$ cat src/rtl/hamming_dec_pipe.sv
// hamming_dec_pipe: 2-stage Hamming SEC decoder with saturating counters; define HAMMING_SECDED_EN for SECDED via in_pext
module hamming_dec_pipe #(
  parameter int R = 3,
  parameter int CNT_W = 16
) (
  input  logic              clk,
  input  logic              rst_n,
  input  logic              in_valid,
  output logic              in_ready,
  input  logic [2**R-2:0]   in_code,
`ifdef HAMMING_SECDED_EN
  input  logic              in_pext,
`endif
  output logic              out_valid,
  input  logic              out_ready,
  output logic [2**R-R-2:0] out_data,
  output logic [R-1:0]      out_syn,
  output logic              out_err,
  output logic              out_uncorr,
  input  logic              clr_cnt,
  output logic [CNT_W-1:0]  corr_cnt,
  output logic [CNT_W-1:0]  uncorr_cnt
);
  localparam int N = 2**R-1;
  localparam int K = N-R;
  logic started, s1_valid, s1_par, par, fix, uncorr, s2_can_load, xfer;
  logic [N-1:0] s1_code;
  logic [R-1:0] syn, s1_syn;
  logic [K-1:0] data;
  assign s2_can_load = !out_valid || out_ready;
  assign in_ready = started && (!s1_valid || s2_can_load);
  assign xfer = out_valid && out_ready;
  always_comb begin
    syn = '0;
    for (int p = 1; p <= N; p++) syn ^= in_code[p-1] ? R'(p) : R'(0);
  end
`ifdef HAMMING_SECDED_EN
  assign par = ^in_code ^ in_pext;
  assign uncorr = (s1_syn != '0) && !s1_par;
`else
  assign par = syn != '0;
  assign uncorr = 1'b0;
`endif
  assign fix = (s1_syn != '0) && s1_par;
  always_comb begin
    int j;
    j = 0;
    data = '0;
    for (int p = 1; p <= N; p++) begin
      if ((p & (p-1)) != 0) begin
        data[j] = s1_code[p-1] ^ (fix && s1_syn == R'(p));
        j++;
      end
    end
  end
  always_ff @(posedge clk or negedge rst_n) begin
    if (!rst_n) begin
      started <= 1'b0;
      s1_valid <= 1'b0;
      s1_code <= '0;
      s1_syn <= '0;
      s1_par <= 1'b0;
    end else begin
      started <= 1'b1;
      if (in_ready) begin
        s1_valid <= in_valid;
        if (in_valid) begin
          s1_code <= in_code;
          s1_syn <= syn;
          s1_par <= par;
        end
      end
    end
  end
  always_ff @(posedge clk or negedge rst_n) begin
    if (!rst_n) begin
      out_valid <= 1'b0;
      out_data <= '0;
      out_syn <= '0;
      out_err <= 1'b0;
      out_uncorr <= 1'b0;
    end else if (s2_can_load) begin
      out_valid <= s1_valid;
      if (s1_valid) begin
        out_data <= data;
        out_syn <= s1_syn;
        out_err <= s1_par;
        out_uncorr <= uncorr;
      end
    end
  end
  always_ff @(posedge clk or negedge rst_n) begin
    if (!rst_n) begin
      corr_cnt <= '0;
      uncorr_cnt <= '0;
    end else if (clr_cnt) begin
      corr_cnt <= '0;
      uncorr_cnt <= '0;
    end else begin
      if (xfer && out_err && !(&corr_cnt)) corr_cnt <= corr_cnt + CNT_W'(1);
      if (xfer && out_uncorr && !(&uncorr_cnt)) uncorr_cnt <= uncorr_cnt + CNT_W'(1);
    end
  end
endmodule

$ cat config.mk
export PLATFORM = ihp-sg13g2
export DESIGN_NAME = hamming_dec_pipe
export DESIGN_NICKNAME = d
export VERILOG_FILES = /design/src/rtl/hamming_dec_pipe.sv
export SDC_FILE = /design/constraint.sdc
export NUM_CORES = 1
export LEC_CHECK = 0
export ABC_CLOCK_PERIOD_IN_PS = 1490
export BUFFER_PORTS_ARGS = -buffer_cell sg13g2_buf_2
export CELL_PAD_IN_SITES_DETAIL_PLACEMENT = 1
export CELL_PAD_IN_SITES_GLOBAL_PLACEMENT = 2
export CORE_ASPECT_RATIO = 1.5
export CORE_UTILIZATION = 34
export DETAILED_ROUTE_END_ITERATION = 10
export GPL_TIMING_DRIVEN = 0
export PLACE_DENSITY_LB_ADDON = 0.1
export SLEW_MARGIN = 20
export SYNTH_ARGS = -nofsm -noshare
export SYNTH_HDL_FRONTEND = slang
export SYNTH_SLANG_ARGS = --single-unit
$ cat constraint.sdc
create_clock -name clk -period 1.49 [get_ports clk]
set_input_delay 0.149 -clock clk [delete_from_list [all_inputs] [get_ports clk]]
set_output_delay 0.149 -clock clk [all_outputs]
set_load 0.02 [all_outputs]
==> summary by stage, run 1 <==
Route
After detailed routing, the total wire length is just over 7 mm. The initial detailed-routing violation count is 93. The post-detailed-route wirelength per cell is 26.53 µm.

Using the TritonRoute via totals, the vias-per-cell ratio works out to 5.596. For this block, the via count after detailed routing is approximately 1500. The count of TritonRoute iterations in the first routing pass is 4. For this run, design rule violations remaining after detail routing come to 0. The residual antenna-violating net count after detailed routing is 0.

Global routing
The number of global-route vias before repair is between 1500 and 2000. The initial antenna violation count is 0. Global routing used under 10% of the available tracks across all layers. The first-pass GRT wire length is 11.25 mm.

Entering global routing, the biggest net connects 9 pins. The global route total overflow is 0.

CTS
The insertion delay of the later-clocked pin in the worst-skew pair is about 230 ps. The clock edge transition at the registers on the reported setup and hold paths is about 40 ps. TritonCTS built the clock tree.

In this run the deepest clock path goes through 2 buffers. The number of clock buffers inserted by TritonCTS is 9. The clock tree root buffer cell is sg13g2_buf_4. The hold buffer count at CTS is 0. Post-CTS timing repair inserted 0 buffers for setup. The maximum level of the CTS H-tree is 3. The count of instances resized after the clock tree is built is 0.

Clock tree synthesis found a total of 35 sinks.

Hold path
The path class of the tightest hold or removal check is input port to flop. The launch instance of the worst min-delay path is in_code[6]. Along the worst hold path, the cell count comes to 2. The capture endpoint of the worst hold path is s1_code[6]$_DFFE_PN0P_.

Setup path
In this run the critical register-to-register path is launched from corr_cnt[2]$_DFFE_PN0P_. The standard cell with the maximum stage delay on the critical path is sg13g2_and4_2. STA classifies the critical path endpoint as a flop. STA puts the critical path data arrival time at 1380 ps. The critical path's largest stage delay is about 250 ps. Walking the worst path, the cells encountered are and4_2 -> nand3_1 -> nor4_1 -> mux2_1.

The register-to-register path setup slack is 230 ps. Grouping stages by cell kind, the critical path spends the most delay in simple AND/OR/NAND/NOR gates. STA puts the critical path data required time at roughly 1600 ps.

The critical path start-end classification is flop to flop. Of all nets on the critical path, the largest fanout is 5. The endpoint of the lowest-slack register-to-register path is corr_cnt[10]$_DFFE_PN0P_. The depth of the worst register-to-register path is 4. The number of buffers and inverters on the critical path is 0. The critical path launch point type is a flop.

Die
The number of top-level design ports is 55. Measured along the y axis, the die boundary spans 155.3 µm. The floorplan step defined a core boundary enclosing approximately 9300 µm². The initial standard-cell utilization of the core is 35.11%. The die extent in x is ~120 µm. The row count is 31. The die covers roughly 18000 µm². The well tap count is 0.

Pwr
Combinational cells account for 16.2% of the total power. The peak supply drop is ~6.0 mV. Summed over all nets, the switching power comes to 0.0005316 W. The internal power of the cells is ~0.0018 W. Of the total power, the clock network draws about a fifth. Sequential cells account for between 60% and 70% of the total power.

The net switching fraction of the power is ~22%. The reported leakage power is about 330 nW. In this run the power density over the cells is roughly 600 nW/µm².

Run status
The run finished with clean final reports.

Timing
For the final database, setup skew stands at ~6.5 ps. The maximum achievable frequency is ~790 MHz. Setup repair after global routing left no endpoint under its margin. The number of pins with negative max-slew slack in the final report is 0. The max-fanout violation count is 0.

The share of the cycle needed by the critical path after routing is 84.67%. The setup-violating endpoint count in the final report is 0. After layout, the minimum clock period comes to 1262 ps. The setup TNS is 0 ps.

The pin slew with the least headroom to its limit is 297.9 ps. The headroom to the max-slew limit is 88.12%. The final hold violation count was 0.

The tightest hold path in the finished design has a slack of around 140 ps.

Logic synthesis
Ranked by instance count, the synthesized netlist is headed by sg13g2_dfrbpq_1, sg13g2_buf_1, sg13g2_nor2_1, sg13g2_nand2_1, sg13g2_o21ai_1. The distinct cell type count of the synthesized netlist is 29. After synthesis, flip-flops and latches occupy between 50% and 60% of the total area.

The number of instances in the synthesized netlist is approximately 200. The most common cell in the netlist is sg13g2_dfrbpq_1. The mean post-synth cell area is 16.73 µm².

The portion of synthesized cell area occupied by the leading cell type is between 50% and 60%. In this run, synthesis produced a sequential element count of 35. The prevailing post-synth register cell is sg13g2_dfrbpq_1. For this run, the number of Yosys warnings is 1. The cell area that synthesis handed to floorplanning was around 3300 µm². By area the synthesized netlist is led by sg13g2_dfrbpq_1, sg13g2_mux2_1, sg13g2_buf_1. sg13g2_dfrbpq_1 takes more of the synthesized area than any other cell.

Layout
The antenna diode count is 0. At the end of the flow, the number of nets in the layout was approximately 280. The final standard cell count with taps included and fillers excluded is between 200 and 300.

The fraction of final layout cells sized beyond drive strength 1 is 18.38%. The area growth from synthesis to layout is 20.59%. After routing the design area is about 4000 µm².

Place
Detailed placement ended at an HPWL of 5.682 mm. The instance count after placement with tap cells included is roughly 260. Once placement finished, the instance area stood at 3796 µm². The count of input and output buffers is 37.

The weighted congestion at the end of routability-driven global placement is around 0.48.

Job
Across the run, the number of max-cap violations was 0.
## worst max-delay path by stage
stage	startpoint	to	slack, ps	cells past startpoint
after floorplan	corr_cnt[2]$_DFFE_PN0P_	corr_cnt[10]$_DFFE_PN0P_	370	4
after global placement	corr_cnt[2]$_DFFE_PN0P_	corr_cnt[10]$_DFFE_PN0P_	250	4
after detailed placement	corr_cnt[2]$_DFFE_PN0P_	corr_cnt[10]$_DFFE_PN0P_	230	4
after CTS	corr_cnt[2]$_DFFE_PN0P_	corr_cnt[10]$_DFFE_PN0P_	220	4
after global routing	out_valid$_DFFE_PN0P_	corr_cnt[10]$_DFFE_PN0P_	120	5
final	corr_cnt[2]$_DFFE_PN0P_	corr_cnt[10]$_DFFE_PN0P_	230	4
## registers in the layout (all words and copies together) (netlist names)
name / count
corr_cnt: 16
out_syn: 3
s1_syn: 3
s1_code: 4
out_valid: 1
started: 1
out_err: 1
out_data: 4
s1_par: 1
s1_valid: 1
## layer usage
metal	vias up	GRT usage (%)	wire [µm]
Metal5	-	0	0
Metal4	0	0	59
Metal3	12	7.384	2491
Metal2	690	17.89	4664
Metal1	820	-	-
## metrics by stage
step	power, W	utilization, %	worst slack (ps)
floorplan	0.001754	-	369.4
global placement	0.001911	39.95	249.8
detailed placement	0.001926	40.65	234.2
CTS	0.002397	42.34	219.7
global route	0.002487	42.34	123.8
finish	0.002374	42.34	228.5
## power groups by stage
stage / registers, W / clock network [W] / logic (W)
after detailed placement: 0.00154 / 0 / 0.000386
after floorplan: 0.00158 / 0 / 0.000175
final: 0.00152 / 0.000469 / 0.000384
after global routing: 0.00153 / 0.000521 / 0.000432
after global placement: 0.00154 / 0 / 0.000374
after CTS: 0.00152 / 0.000482 / 0.000392
## layout make-up
class	count	area, µm²
multi-input combinational	128	1341
fill	674	5383
buffer	21	154.2
tie	18	130.6
clock inverter	5	27.22
clock buffer	9	130.6
inverter	10	54.43
timing repair buffer	46	401.0
sequential	35	1715
## placed cells by master (no fill, tap or decap), types with 5 or more instances in the layout
master / n
sg13g2_nand3_1: 10
sg13g2_buf_2: 38
sg13g2_nor3_1: 7
sg13g2_o21ai_1: 15
sg13g2_nand2_1: 15
sg13g2_xor2_1: 5
sg13g2_nand4_1: 8
sg13g2_buf_4: 9
sg13g2_xnor2_1: 8
sg13g2_mux2_1: 9
sg13g2_dfrbpq_1: 35
sg13g2_nor2_1: 16
sg13g2_inv_1: 15
sg13g2_a21oi_1: 11
sg13g2_buf_1: 29
sg13g2_tielo: 17
## cell families (layout without fill, tap and decap cells)
logic type	Yosys count	count (layout)	share of synthesized area, %
and+or+nand+nor	77	77	21.80
buffers and inverters	31	91	6.364
muxes	9	9	4.981
AOI/OAI and AO/OA	29	29	8.355
xor gates and xnor gates	13	13	5.755
other	2	18	0.4427
DFF	35	35	52.30
## worst reg2reg max path, stage by stage, from the launching register on
cell and delay, ps:
sg13g2_dfrbpq_1 240, sg13g2_and4_2 250, sg13g2_nand3_1 200, sg13g2_nor4_1 250, sg13g2_mux2_1 200
Note: power is estimated with default switching activity, not from simulation.
==> run 2: changes to the inputs <==
ABC_CLOCK_PERIOD_IN_PS = 1100   (was 1490)
CORE_UTILIZATION = 30   (was 34)
clock period = 1.1 ns   (was 1.49 ns; I/O delays follow)
==> run 2 against run 1 <==
  * Worst hold slack lost 38 ps
  * Setup slack worse by 220 ps
  * Clock skew decreased by 1.0 ps
  * Die area grew 9.7%
  * First-iteration DRC count is 38% higher
  * Combinational power rose by 44%
  * Final area up 7.6%
  * Global-route usage decreased by 0.64 points
  * Critical path depth rose by 1
  * Non-clock buffer count grew 25
  * Final cell count increased by 9.9%
  * Largest power group unchanged
==> summary by stage, run 2 (synthesized netlist as in run 1, its figures left out) <==
Run status
The flow ran to the end, and the final reports show no timing, DRC or antenna violations.

Pwr
The peak supply drop is 5.784 mV (-4.2%). The power per unit of standard cell area came to 766.9 nW/µm² (+28%). The power after layout came to 0.003262 W (+37%).

The reported leakage power came to 386.8 nW (+17%).

CTS
The number of clock buffers inserted by TritonCTS was 9 (unchanged). TritonCTS built the clock tree. The clock tree root buffer cell is sg13g2_buf_4. The hold buffer count at CTS came to 0 (unchanged). The maximum number of buffers from clock root to sink is 2 (unchanged). The insertion delay of the later-clocked pin in the worst-skew pair is 230 ps (about the same). The maximum level of the CTS H-tree is 3 (unchanged). The total clock sinks is 35 (unchanged). The clock edge transition at the registers on the reported setup and hold paths is 40 ps (about the same).

Layout
The antenna diode count is 0 (unchanged). The fraction of final layout cells sized beyond drive strength 1 came to 26.42% (+8.0 points). The filler cell count is 789 (+17%). Leaving out fill and tap cells, the most frequent cells in the layout are sg13g2_buf_1, sg13g2_buf_2, sg13g2_dfrbpq_1.

The register with the most flip-flops in the final layout is corr_cnt. The final instance area is 4253 µm² (+7.6%). The end-of-flow core utilization came to 40.13% (-2.2 points).

The final standard cell count with taps included and fillers excluded came to 299 (+9.9%). The flip-flop count of the largest register, all copies and words added was 16 (unchanged). The count of nets after finishing is 306 (+8.9%).

The area growth from synthesis to layout is 29.72%. Leaving out fill and tap cells, the most frequent cell in the layout is sg13g2_buf_1. The largest registers in the layout are corr_cnt: 16 flops, out_data: 4 flops, s1_code: 4 flops.

Setup path
The highest fanout seen on the critical path is 5 (unchanged). The startpoint of the worst-slack reg-to-reg timing path is corr_cnt[1]$_DFFE_PN0P_. The register-to-register path setup slack is 10 ps (-220 ps). The required time of the worst setup path was 1210 ps (-400 ps).

STA classifies the critical path startpoint as a flop. The standard cell with the maximum stage delay on the critical path is sg13g2_dfrbpq_2. The endpoint class of the critical path is a flop.

The critical path goes through and4_2 -> nand3_1 -> buf_4 -> nor4_2 -> mux2_1. The depth of the worst register-to-register path is 5 (+1). The data arrival time of the critical path is 1200 ps (-180 ps). The critical path's largest stage delay is 210 ps (-40 ps). In this run the critical register-to-register path is captured at corr_cnt[12]$_DFFE_PN0P_.

The worst setup path is of the flop to flop kind.

Place
The count of input and output buffers is 37 (unchanged). The half-perimeter wire length after detailed placement is 5.727 mm (+0.79%). The placed cell area was 3827 µm² (+0.81%). The instance count after placement with tap cells included came to 258 (unchanged). The weighted congestion at the end of routability-driven global placement came to 0.5057 (+5.6%).

Route
The initial detailed-routing violation count came to 128 (+38%). The wire length on Metal2 was 4.665 mm (about the same). The wire length on Metal4 was 33 µm (-44%).

The highest metal layer with signal wires is Metal4. The residual antenna-violating net count after detailed routing is 0 (unchanged). The number of remaining DRC errors is 0 (unchanged). The count of TritonRoute iterations in the first routing pass is 4 (unchanged).

The Metal3 routed wirelength came to 2.758 mm (+11%). The post-detailed-route wirelength per cell came to 24.94 µm (-6.0%). The routed via count is 1605 (+5.5%). The detailed-route wire length is 7.457 mm (+3.4%). The number of vias per cell was 5.368 (-4.1%).

Die
The row count came to 33 (+6.5%). The number of top-level design ports was 55 (unchanged). The die extent in x is 120.4 µm (+4.5%). The standard cell core area is 10600 µm² (+14%). The well tap count is 0 (unchanged).

The initial standard-cell utilization of the core is 30.94% (-4.2 points). The full die area is 19620 µm² (+9.7%). The vertical extent of the die is 163.0 µm (+5.0%).

Timing
The pin slew with the least headroom to its limit was 268.7 ps (-29.12 ps). The maximum achievable frequency is 918.6 MHz (+16%). The max-fanout violation count was 0 (unchanged). The setup-violating endpoint count in the final report is 0 (unchanged).

Setup repair after global routing could not meet its margin everywhere. The setup skew after layout is 5.478 ps (-1.049 ps). The share of the cycle needed by the critical path after routing is 98.96% (+14 points). The headroom to the max-slew limit is 89.28% (+1.2 points). The number of pins with negative max-slew slack in the final report was 0 (unchanged). The final hold violation count is 0 (unchanged).

The time the final worst path needs with I/O delays and setup is 1089 ps (-173.0 ps).

Global routing
The number of global-route vias before repair was 1647 (+5.2%). The maximum number of pins on one net before global-route repair was 9 (unchanged). The first-pass GRT wire length is 11.38 mm (+1.2%). The initial antenna violation count is 0 (unchanged). The total track usage was 5.417% (-0.64 points).

The global route total overflow is 0 (unchanged).

Hold path
The capture endpoint of the worst hold path is s1_code[6]$_DFFE_PN0P_. The kind of path behind the tightest hold check is input port to flop. The launch instance of the worst min-delay path is in_code[6]. The number of cells on the worst hold path came to 2 (unchanged).

Job
The max-capacitance violation count came to 0 (unchanged).
## run 2: changes by cell type in the layout (fill, tap and decap cells not counted), sizes merged
cell  previous run  this run
buf             76       103
## run 2: timing repair
item,in CTS,in global routing
pin swaps,5,7
cloned,0,0
setup buffers,7,18
setup endpoints to repair,15,23
resized for setup,0,18
## run 2: routing by layer
| layer | vias up | track usage (%) |
|---|---|---|
| Metal5 | - | 0 |
| Metal2 | 715 | 15.36 |
| Metal4 | 0 | 0 |
| Metal1 | 876 | - |
| Metal3 | 14 | 7.200 |
## run 2: final cells by class
cell class / count / area, µm² / share of cell area (%)
flip-flops and latches: 35 / 1740 / 40.91
multi-input cells: 128 / 1377 / 32.38
repair buffers: 71 / 609.6 / 14.33
plain buffers: 21 / 168.7 / 3.968
clock buffers: 11 / 145.2 / 3.413
tie cells: 18 / 130.6 / 3.072
inverters: 10 / 54.43 / 1.280
clock inverters: 5 / 27.22 / 0.6399
## run 2: power by group
group	switching [W]	internal, W	total, W
registers	0.0000798	0.00198	0.00206
clock network	0.000315	0.000334	0.000648
logic	0.000318	0.000236	0.000554
## run 2: metrics by stage
stage	TNS, ps	hold WS, ps	setup slack [ps]
after floorplan	0	207.0	2.129
after global placement	-1590	272.5	-194.2
after detailed placement	-1572	275.0	-185.6
after CTS	0	90.81	0.1104
after global routing	-56.82	86.86	-28.95
final	0	104.6	11.44
## run 2: worst max-delay path by stage
| stage | to | startpoint | cells after the start | slack (ps) |
|---|---|---|---|---|
| 3_5_place_dp | corr_cnt[3]$_DFFE_PN0P_ | corr_cnt[10]$_DFFE_PN0P_ | 4 | -190 |
| 5_1_grt | corr_cnt[12]$_DFFE_PN0P_ | corr_cnt[1]$_DFFE_PN0P_ | 5 | -30 |
| 3_3_place_gp | corr_cnt[3]$_DFFE_PN0P_ | corr_cnt[10]$_DFFE_PN0P_ | 4 | -190 |
| 6_report | corr_cnt[12]$_DFFE_PN0P_ | corr_cnt[1]$_DFFE_PN0P_ | 5 | 10 |
| 4_1_cts | corr_cnt[12]$_DFFE_PN0P_ | out_err$_DFFE_PN0P_ | 6 | 0.1 |
| 2_1_floorplan | corr_cnt[12]$_DFFE_PN0P_ | corr_cnt[3]$_DFFE_PN0P_ | 4 | 2 |
## run 2: critical path, delay by kind of cell, from the launching register on
family                 cells  cell delay (ps)
DFF                        1              210
buffers and inverters      1              100
muxes                      1              190
and+or+nand+nor            3              470
==> run 3: changes to the inputs <==
PLACE_DENSITY = 0.88   (was not set)
PLACE_DENSITY_LB_ADDON = not set   (was 0.1)
==> run 3 against run 2 <==
  * Highest routed layer unchanged
  * Clock power is 0.9% higher
  * Wire length down 0.24%
  * Sequential share of layout area is 0.72 points higher
  * Register-to-register slack improved by 40 ps
  * Final area is 2.1% lower
==> summary by stage, run 3 (synthesized netlist as in run 1, its figures left out) <==
Setup path
The highest fanout seen on the critical path is 5 (unchanged). The data arrival time of the critical path is 1170 ps (-30 ps). The endpoint class of the critical path is a flop.

The required time of the worst setup path is 1220 ps (about the same). The critical path launch point type is a flop. The register-to-register path setup slack came to 50 ps (+40 ps). The critical path start-end classification is flop to flop.

Place
The half-perimeter wire length after detailed placement came to 5.713 mm (-0.24%). The instance count after placement with tap cells included is 257 (-0.39%). The placed cell area is 3819 µm² (-0.19%). The weighted congestion at the end of routability-driven global placement is 0.5045 (-0.24%). The count of input and output buffers is 37 (unchanged). The setup slack after placement is -198.8 ps (-13.26 ps).

Timing
The setup-violating endpoint count in the final report is 0 (unchanged). The time the final worst path needs with I/O delays and setup is 1051 ps (-37.18 ps). The final worst-path setup slack is 48.62 ps (+37.18 ps). The pin slew with the least headroom to its limit came to 253.2 ps (-15.53 ps). The final hold violation count is 0 (unchanged). The minimum hold slack is 64.27 ps (-40.34 ps). The maximum achievable frequency is 951.1 MHz (+3.5%). The headroom to the max-slew limit came to 89.90% (+0.62 points). The number of pins with negative max-slew slack in the final report is 0 (unchanged). The max-fanout violation count is 0 (unchanged). Setup repair after global routing could not meet its margin everywhere. The setup skew after layout came to 5.982 ps (+0.5039 ps). The share of the cycle needed by the critical path after routing was 95.58% (-3.4 points).

Pwr
The net switching fraction of the power is 22.18% (+0.35 points). The power per unit of standard cell area is 781.0 nW/µm² (+1.8%). The internal power of the cells is 0.002529 W (-0.78%). The power spent charging and discharging nets is 0.0007208 W (+1.3%).

The share of total power in combinational logic is 16.2% (-0.8 points). The clock share of power was 20.1% (+0.2 points). The sequential share of power is 63.7% (+0.6 points). The peak supply drop came to 5.260 mV (-9.1%). The reported leakage power is 391.4 nW (+1.2%). The power after layout is 0.003251 W (-0.34%).

Route
The detailed-route wire length came to 7.439 mm (-0.24%). The number of remaining DRC errors is 0 (unchanged). The residual antenna-violating net count after detailed routing is 0 (unchanged).

The initial detailed-routing violation count is 84 (-34%). The number of vias per cell is 5.498 (+2.4%). The count of TritonRoute iterations in the first routing pass is 4 (unchanged). The post-detailed-route wirelength per cell was 25.74 µm (+3.2%).

The routed via count came to 1589 (-1.0%).

Global routing
The number of global-route vias before repair came to 1619 (-1.7%). The global route total overflow is 0 (unchanged). The initial antenna violation count is 0 (unchanged). The maximum number of pins on one net before global-route repair is 9 (unchanged).

The total track usage is 5.454% (+0.037 points). The first-pass GRT wire length is 11.37 mm (-0.13%).

CTS
The clock tree root buffer cell is sg13g2_buf_4. The insertion delay of the later-clocked pin in the worst-skew pair came to 230 ps (about the same). TritonCTS built the clock tree. The hold buffer count at CTS is 0 (unchanged). The clock edge transition at the registers on the reported setup and hold paths was 40 ps (about the same). The maximum level of the CTS H-tree is 3 (unchanged). The number of clock buffers inserted by TritonCTS is 9 (unchanged). The total clock sinks came to 35 (unchanged). The maximum number of buffers from clock root to sink is 2 (unchanged).

Die
The number of top-level design ports is 55 (unchanged). The row count is 33 (unchanged). The initial standard-cell utilization of the core is 30.94% (unchanged). The die extent in x is 120.4 µm (unchanged).

The well tap count is 0 (unchanged). The vertical extent of the die was 163.0 µm (unchanged). The full die area came to 19620 µm² (unchanged).

The standard cell core area is 10600 µm² (unchanged).

Layout
In the layout the commonest cells are sg13g2_buf_1, sg13g2_buf_2, sg13g2_dfrbpq_1. The fraction of final layout cells sized beyond drive strength 1 is 23.88% (-2.5 points). The final instance area is 4162 µm² (-2.1%). The final standard cell count with taps included and fillers excluded was 289 (-3.3%). The largest registers in the layout are corr_cnt: 16 flops, out_data: 4 flops, s1_code: 4 flops. From synthesis to final layout, the design area changed by 26.95%. The commonest non-fill, non-tap cell in the layout is sg13g2_buf_1. The count of nets after finishing is 296 (-3.3%). The antenna diode count is 0 (unchanged). The flip-flop count of the largest register, all copies and words added is 16 (unchanged).

Counting flops per register, the top entry is corr_cnt.

Hold path
In this run the worst hold path is classified as input port to async pin.

Job
The max-capacitance violation count was 0 (unchanged).

Run status
The flow ran to the end, and the final reports show no timing, DRC or antenna violations.
-- run 3: cell count changes in the layout (fill, tap and decap cells not counted), moves of 4 or more --
cell / change
sg13g2_buf_1: -5
sg13g2_dfrbpq_2: -4
sg13g2_buf_2: -6
sg13g2_dfrbpq_1: +4
-- run 3: final cells by class --
cell class | instances | area (µm²)
fillers | 784 | 6436
flip-flops and latches | 35 | 1733
multi-input cells | 128 | 1370
repair buffers | 62 | 557.0
clock buffers | 11 | 145.2
plain buffers | 20 | 145.2
tie cells | 18 | 130.6
inverters | 10 | 54.43
clock inverters | 5 | 27.22
-- run 3: repair_timing --
item | CTS | global route
endpoints found under the setup margin | 18 | 22
cloned | 0 | 0
gates resized for setup | 1 | 10
hold endpoints to repair | 0 | 0
setup buffers | 5 | 12
pin swaps | 3 | 6
-- run 3: routing by layer --
| layer | GRT usage, % | vias to the layer above | routed length, µm |
|---|---|---|---|
| Metal5 | 0 | - | 0 |
| Metal4 | 0.09494 | 0 | 149 |
| Metal2 | 14.69 | 716 | 4334 |
| Metal3 | 7.777 | 22 | 2956 |
| Metal1 | - | 851 | - |
-- run 3: worst paths after layout --
| kind | startpoint | cells after the start | endpoint |
|---|---|---|---|
| max reg2reg | corr_cnt[1]$_DFFE_PN0P_ | 5 | corr_cnt[12]$_DFFE_PN0P_ |
| max | corr_cnt[1]$_DFFE_PN0P_ | 5 | corr_cnt[12]$_DFFE_PN0P_ |
| min | rst_n | 1 | corr_cnt[9]$_DFFE_PN0P_ |
| min reg2reg | out_data[1]$_DFFE_PN0P_ | 2 | out_data[1]$_DFFE_PN0P_ |
| min in group clk | in_code[2] | 2 | s1_code[2]$_DFFE_PN0P_ |
| max in group asynchronous | rst_n | 3 | out_data[2]$_DFFE_PN0P_ |
-- run 3: worst max-delay path, cell delays in order, from the launching register on --
cell	delay (ps)
sg13g2_dfrbpq_2	210
sg13g2_and4_2	210
sg13g2_nand3_1	80
sg13g2_buf_4	100
sg13g2_nor4_2	150
sg13g2_mux2_1	190
-- run 3: through the flow --
stage | util (%) | setup TNS, ps
after floorplan | - | 0
after global placement | 35.49 | -1104
after detailed placement | 36.04 | -1843
after CTS | 38.23 | 0
after global routing | 39.27 | -41.55
final | 39.27 | 0
-- run 3: power groups by stage --
stage	Sequential (W)	Combinational, W	Clock (W)
finish	0.00207	0.000526	0.000654
global route	0.00209	0.000587	0.000740
CTS	0.00207	0.000524	0.000668
detailed placement	0.00209	0.000520	0
global placement	0.00209	0.000501	0
floorplan	0.00215	0.000237	0
